==> config.mk <==
export PLATFORM = asap7
export DESIGN_NAME = rvvi_trace_tx
export DESIGN_NICKNAME = d
export VERILOG_FILES = /design/src/rtl/rvvi_trace_pkg.sv /design/src/rtl/rvvi_trace_fifo.sv /design/src/rtl/rvvi_trace_tx.sv
export SDC_FILE = /design/constraint.sdc
export NUM_CORES = 2
export LEC_CHECK = 0
export BUFFER_PORTS_ARGS = -buffer_cell BUFx4_ASAP7_75t_R
export CAP_MARGIN = 15
export CORE_MARGIN = 2.5
export CORE_UTILIZATION = 55
export CORNER = WC
export DETAILED_ROUTE_END_ITERATION = 6
export PLACE_DENSITY = 0.81
export REMOVE_ABC_BUFFERS = 1
export SLEW_MARGIN = 20
export SYNTH_ARGS = -nofsm -noshare
export SYNTH_HDL_FRONTEND = slang
export SYNTH_HIERARCHICAL = 1
export SYNTH_MINIMUM_KEEP_SIZE = 0
export SYNTH_SLANG_ARGS = --single-unit
==> constraint.sdc <==
# times in ps, capacitances in fF
create_clock -name clk -period 9060 [get_ports clk]
set_clock_uncertainty 10 [all_clocks]
set_input_delay 906 -clock clk [delete_from_list [all_inputs] [get_ports clk]]
set_output_delay 906 -clock clk [all_outputs]
set_load 2 [all_outputs]
==> src/rtl/rvvi_trace_pkg.sv <==
// Shared types and helpers for the RVVI retirement trace producer.
// Each trace entry is stored in fully decoded form so the output side is plain registers.
package rvvi_trace_pkg;

    localparam int ORDER_W    = 64;
    localparam int TRACE_XLEN = 32;
    localparam int TRACE_ILEN = 32;

    typedef struct packed {
        logic [ORDER_W-1:0]    order;
        logic [TRACE_XLEN-1:0] pc;
        logic [TRACE_ILEN-1:0] insn;
        logic                  trap;
        logic [31:0]           x_wb;
        logic [TRACE_XLEN-1:0] x_wdata;
    } trace_entry_t;

    // A write to x0 is architecturally invisible, so it produces an empty mask.
    function automatic logic [31:0] encode_wb(input logic we, input logic [4:0] addr);
        return (we && (addr != 5'd0)) ? (32'd1 << addr) : 32'd0;
    endfunction

endpackage

==> src/rtl/rvvi_trace_fifo.sv <==
// Synchronous FIFO of trace entries with an asynchronously cleared storage array.
// A push into a full FIFO is accepted when a pop happens in the same cycle.
module rvvi_trace_fifo
    import rvvi_trace_pkg::*;
#(
    parameter int DEPTH = 8
) (
    input  logic                   clk,
    input  logic                   reset,
    input  logic                   push,
    input  logic                   pop,
    input  trace_entry_t           din,
    output logic                   full,
    output logic                   empty,
    output logic [$clog2(DEPTH):0] level,
    output trace_entry_t           head
);

    localparam int AW = $clog2(DEPTH);

    trace_entry_t    mem [DEPTH];
    logic [AW-1:0]   rd_ptr;
    logic [AW-1:0]   wr_ptr;
    logic [AW:0]     count;
    logic            do_push;
    logic            do_pop;

    assign do_pop  = pop && !empty;
    assign do_push = push && (!full || do_pop);

    // Storage is cleared on reset so the head reads as zero while empty after reset.
    always_ff @(posedge clk or posedge reset) begin
        if (reset) begin
            for (int i = 0; i < DEPTH; i++) begin
                mem[i] <= '0;
            end
            rd_ptr <= '0;
            wr_ptr <= '0;
            count  <= '0;
        end else begin
            if (do_push) begin
                mem[wr_ptr] <= din;
                wr_ptr      <= wr_ptr + 1'b1;
            end
            if (do_pop) begin
                rd_ptr <= rd_ptr + 1'b1;
            end
            case ({do_push, do_pop})
                2'b10:   count <= count + 1'b1;
                2'b01:   count <= count - 1'b1;
                default: count <= count;
            endcase
        end
    end

    assign full  = (count == (AW+1)'(DEPTH));
    assign empty = (count == '0);
    assign level = count;
    assign head  = mem[rd_ptr];

endmodule

==> src/rtl/rvvi_trace_tx.sv <==
// RVVI retirement trace transmitter: tags retire events with an order number,
// buffers them, counts drops and halts capture once the drop limit is reached.
module rvvi_trace_tx
    import rvvi_trace_pkg::*;
#(
    parameter int XLEN       = 32,
    parameter int ILEN       = 32,
    parameter int DEPTH      = 8,
    parameter int MAX_ERRORS = 5
) (
    input  logic                   clk,
    input  logic                   reset,
    input  logic                   ret_valid,
    input  logic [XLEN-1:0]        ret_pc,
    input  logic [ILEN-1:0]        ret_insn,
    input  logic                   ret_trap,
    input  logic                   ret_gpr_we,
    input  logic [4:0]             ret_gpr_addr,
    input  logic [XLEN-1:0]        ret_gpr_data,
    output logic                   rvvi_valid,
    input  logic                   rvvi_ready,
    output logic [63:0]            rvvi_order,
    output logic [XLEN-1:0]        rvvi_pc,
    output logic [ILEN-1:0]        rvvi_insn,
    output logic                   rvvi_trap,
    output logic [31:0]            rvvi_x_wb,
    output logic [XLEN-1:0]        rvvi_x_wdata,
    output logic [7:0]             err_count,
    output logic                   halted,
    output logic [$clog2(DEPTH):0] level
);

    logic [ORDER_W-1:0] order_q;
    trace_entry_t       entry_in;
    trace_entry_t       head;
    logic               fifo_full;
    logic               fifo_empty;
    logic               fifo_pop;
    logic               capture;
    logic               push_ok;
    logic               drop;
    logic [31:0]        wb_mask;

    assign capture  = ret_valid && !halted;
    assign fifo_pop = rvvi_ready && !fifo_empty;
    assign push_ok  = capture && (!fifo_full || fifo_pop);
    assign drop     = capture && !push_ok;
    assign wb_mask  = encode_wb(ret_gpr_we, ret_gpr_addr);

    always_comb begin
        entry_in         = '0;
        entry_in.order   = order_q;
        entry_in.pc      = ret_pc;
        entry_in.insn    = ret_insn;
        entry_in.trap    = ret_trap;
        entry_in.x_wb    = wb_mask;
        entry_in.x_wdata = (wb_mask != 32'd0) ? ret_gpr_data : '0;
    end

    // The order counter advances on every captured event, so drops show up as gaps.
    always_ff @(posedge clk or posedge reset) begin
        if (reset) begin
            order_q   <= ORDER_W'(1);
            err_count <= 8'd0;
            halted    <= 1'b0;
        end else begin
            if (capture) begin
                order_q <= order_q + 1'b1;
            end
            if (drop && (err_count != 8'hFF)) begin
                err_count <= err_count + 8'd1;
            end
            if (drop && ((int'(err_count) + 1) >= MAX_ERRORS)) begin
                halted <= 1'b1;
            end
        end
    end

    rvvi_trace_fifo #(
        .DEPTH (DEPTH)
    ) u_fifo (
        .clk   (clk),
        .reset (reset),
        .push  (capture),
        .pop   (fifo_pop),
        .din   (entry_in),
        .full  (fifo_full),
        .empty (fifo_empty),
        .level (level),
        .head  (head)
    );

    assign rvvi_valid   = !fifo_empty;
    assign rvvi_order   = head.order;
    assign rvvi_pc      = head.pc;
    assign rvvi_insn    = head.insn;
    assign rvvi_trap    = head.trap;
    assign rvvi_x_wb    = head.x_wb;
    assign rvvi_x_wdata = head.x_wdata;

endmodule

==> Flow_metrics.wiki <==
{| class="wikitable"
! Metric !! Value
|-
| Max Freq || 455 MHz
|-
| Sequential fraction of the synthesis area || 48.3%
|-
| Post-cts resize count || 0
|-
| Worst path slowest cell || BUFx3_ASAP7_75t_R
|-
| Number of clock sinks || 1627
|-
| Routed len/inst || 2.94 um
|-
| # port buffers || 313
|-
| Wire length reported by the detailed router || 32400 um
|-
| Via count of the first global-routing pass || 82767
|-
| Number of remaining DRC errors || 0
|-
| Number of standard cells after synthesis || 9071
|-
| Inserted Clock Buffers || 93
|-
| Layout fillers || 11018
|-
| Yosys warnings || 33
|-
| Internal power component || 324 uW
|-
| Total power || 515 uW
|-
| Post-CTS Setup Inserts || 0
|-
| Final period utilization || 24.3%
|-
| First-pass GRT wire length || 48300 um
|-
| Switching Fraction || 34.1%
|-
| Power per standard cell area || 366 nW/um^2
|-
| Reported net switching power || 176 uW
|-
| Effective utilization at floorplan || 55.5%
|-
| Highest ir drop seen on vdd || 0.000316 V
|-
| Setup crit end kind || output pin
|-
| Delay of the slowest critical-path stage || 159 ps
|-
| Antenna cells || 0
|-
| # IOs || 314
|-
| Placer congestion estimate || 0.570
|-
| Vias || 93892
|-
| Count of max-cap constraint violations || 0
|-
| Result of the run || complete, no violations
|-
| Max Fanout on Critical Path || 81
|-
| Core utilization of the finished layout || 61.2%
|-
| Yosys reg bits || 1627
|-
| Level count of the clock H-tree || 3
|-
| Iter 0 DRT Violations || 2827
|-
| Skew-Pair Late Insertion Delay || 145 ps
|-
| Total leakage power || 15.7 uW
|-
| Mean Syn Cell Area || 0.141 sq um
|-
| Crit path time final || 2199 ps
|-
| Transition time at the pin with the least slew margin || 305 ps
|-
| DR pass1 iterations || 6
|-
| Clock-pin transition on the worst setup and hold timing paths || 22 ps
|-
| Chip Height || 53.2 um
|-
| Endpoint required time on the critical path || 8144 ps
|-
| Setup repair after global routing missed its margin || false
|-
| Post-synthesis cell type count || 38
|-
| Total global-route track usage || 13.2%
|-
| Largest buffer count on any clock path || 3
|-
| Crit path DAT || 1283 ps
|-
| Power share of the combinational group || 46.4%
|-
| Type of element launching the critical path || register
|-
| Worst Path Class, Setup || register to output pin
|-
| DIE AREA || 2830 sq um
|-
| Pin count of the biggest net entering global routing || 100
|-
| Horizontal extent of the die || 53.2 um
|-
| Count of final setup violators || 0
|-
| Row count || 177
|-
| Fraction of power consumed by the clock network || 30.0%
|-
| Via count normalized by instance count || 8.53
|-
| Total congestion overflow || 0
|-
| Synth Cell Area || 1280 sq um
|-
| Placeable Area || 2300 sq um
|-
| Slew HR || 4.57%
|-
| CTS tree || built
|-
| Share of post-route cells with drive strength above 1 || 27.7%
|-
| Remaining antenna violation count || 0
|-
| Root Buffer || BUFx16f_ASAP7_75t_R
|-
| Final hold vios || 0
|-
| Layout net count || 10599
|-
| Type of the most critical hold path || register to register
|-
| Count of hold-fix buffers inserted at cts || 0
|-
| Signed area change from the synthesized netlist to the final layout || 10.3%
|-
| Pins Over Slew Limit || 0
|-
| Reg power frac || 23.5%
|-
| Total half-perimeter wirelength after legalization and detailed placement || 18100 um
|-
| Ordered cell list for the critical path || BUFx6f > BUFx5 > BUFx3 > BUFx5 > BUFx3 > NAND2x1 > OA211x2 > OR3x1 > OA21x2 > BUFx4
|}
-- per-stage QoR --
step                      TNS (ps)  cells  hold slack [ps]  instance area, sq um  worst slack (ps)
final                            0  11010             74.8                  1410              6861
after global routing             0  11010             77.1                  1410              6829
after CTS                        0  10973             75.6                  1400              6906
after detailed placement         0  10802             75.6                  1350              7075
after global placement           0  10802             74.8                  1350              7093
after floorplan            -169421   9890             72.4                  1280              -882
-- final timing paths --
path | startpoint | endpoint | slack [ps] | depth (start not counted)
worst max-delay path | u_fifo/rd_ptr[1] | rvvi_x_wb[6] | 6861 | 10
worst min-delay path | u_fifo/mem[1333] | u_fifo/mem[1333] | 75 | 1
worst max register to register | u_fifo/level[2] | u_fifo/mem[873] | 7974 | 10
worst min register to register | u_fifo/mem[1333] | u_fifo/mem[1333] | 75 | 1
max in group asynchronous | reset | u_fifo/mem[496] | 7532 | 7
min in group asynchronous | reset | err_count[2] | 778 | 2
-- routing by layer --
metal	up-vias	global-route usage [%]	wire, um
M7	-	0	0
M6	0	0.0279	22
M5	14	1.82	631
M4	577	3.60	5530
M3	9373	27.6	16300
M2	52179	31.3	9870
M1	31749	-	-
-- cell type report --
| class | instances | area (sq um) | share of cell area, % |
|---|---|---|---|
| Sequential cell | 1627 | 617 | 43.8 |
| Tap cell | 443 | 12.9 | 0.918 |
| Timing Repair Buffer | 506 | 59.5 | 4.23 |
| Clock inverter | 33 | 3.62 | 0.257 |
| Inverter | 1065 | 46.8 | 3.33 |
| Clock buffer | 138 | 47.2 | 3.36 |
| Multi-Input combinational cell | 5563 | 548 | 39.0 |
| Tie cell | 1635 | 71.5 | 5.08 |
-- registers in the layout, summed over array words and instances, names as in the netlist --
signal         cells
u_fifo/wr_ptr      3
u_fifo/level       4
u_fifo/rd_ptr      3
halted             1
u_fifo/mem      1544
order_q           64
err_count          8
-- kinds of logic after synthesis --
| group | Yosys count | share of synthesized area [%] |
|---|---|---|
| simple gates | 1993 | 14.1 |
| compound gates | 3499 | 28.0 |
| fa+ha+maj | 1 | 0.0160 |
| flops | 1627 | 48.3 |
| other cells | 3 | 0.0103 |
| xor+xnor | 70 | 0.886 |
| buf+inv | 1878 | 8.67 |
-- power groups by stage --
stage                     Clock, uW  Sequential, uW  Combinational [uW]
after floorplan                   0             165                 402
after global placement            0             124                 234
after detailed placement          0             124                 235
after CTS                       154             121                 235
after global routing            159             121                 249
final                           155             121                 239
-- cell usage after synthesis --
master / count / area, sq um
XOR2x2_ASAP7_75t_R: 1 / 0.160
BUFx4f_ASAP7_75t_R: 28 / 3.27
TIEHIx1_ASAP7_75t_R: 2 / 0.0875
AND2x2_ASAP7_75t_R: 20 / 1.75
FAx1_ASAP7_75t_R: 1 / 0.204
OR5x2_ASAP7_75t_R: 3 / 0.394
TIELOx1_ASAP7_75t_R: 1 / 0.0437
OR4x2_ASAP7_75t_R: 2 / 0.233
NOR2x1_ASAP7_75t_R: 226 / 19.8
NAND2x2_ASAP7_75t_R: 2 / 0.292
NOR2x2_ASAP7_75t_R: 1 / 0.146
AND4x1_ASAP7_75t_R: 203 / 20.7
BUFx4_ASAP7_75t_R: 3 / 0.306
XNOR2x2_ASAP7_75t_R: 64 / 10.3
OAI21x1_ASAP7_75t_R: 199 / 23.2
AND3x2_ASAP7_75t_R: 1 / 0.102
OR5x1_ASAP7_75t_R: 19 / 2.22
AOI21x1_ASAP7_75t_R: 196 / 22.9
NAND2x1_ASAP7_75t_R: 971 / 84.9
XNOR2x1_ASAP7_75t_R: 5 / 0.875
INVx2_ASAP7_75t_R: 1 / 0.0583
OR3x1_ASAP7_75t_R: 433 / 37.9
BUFx2_ASAP7_75t_R: 628 / 45.8
AOI22x1_ASAP7_75t_R: 1 / 0.146
OA21x2_ASAP7_75t_R: 1548 / 158
OA211x2_ASAP7_75t_R: 584 / 68.1
AO21x1_ASAP7_75t_R: 969 / 84.8
NAND3x2_ASAP7_75t_R: 1 / 0.292
AND3x1_ASAP7_75t_R: 40 / 3.50
AO211x2_ASAP7_75t_R: 1 / 0.233
OR2x2_ASAP7_75t_R: 17 / 1.49
DFFASRHQNx1_ASAP7_75t_R: 1627 / 617
INVx1_ASAP7_75t_R: 1064 / 46.5
BUFx6f_ASAP7_75t_R: 21 / 3.06
BUFx3_ASAP7_75t_R: 133 / 11.6
AND5x1_ASAP7_75t_R: 2 / 0.233
AOI221x1_ASAP7_75t_R: 1 / 0.204
OR4x1_ASAP7_75t_R: 52 / 5.31
-- worst max-delay path, delay by kind of cell (launching register included) --
kind	cells	cell delay, ps
buf+inv	6	717
flops	1	136
compound gates	2	93
simple gates	2	77
-- cell usage in the layout (no fill, tap or decap), drive strengths merged, types with 2 or more instances in the layout --
master	n
BUF	644
OR4	54
XNOR2	69
CKINVDC	2
AND3	41
NAND2	973
AND5	2
INV	1096
AND2	20
NOR2	227
OA211	584
TIEHI	1627
OA21	1548
OAI21	199
OR5	22
AO21	969
OR3	433
OR2	17
AOI21	196
AND4	203
TIELO	8
DFFASRHQN	1627
No activity file was read; power rests on OpenSTA's default activity.
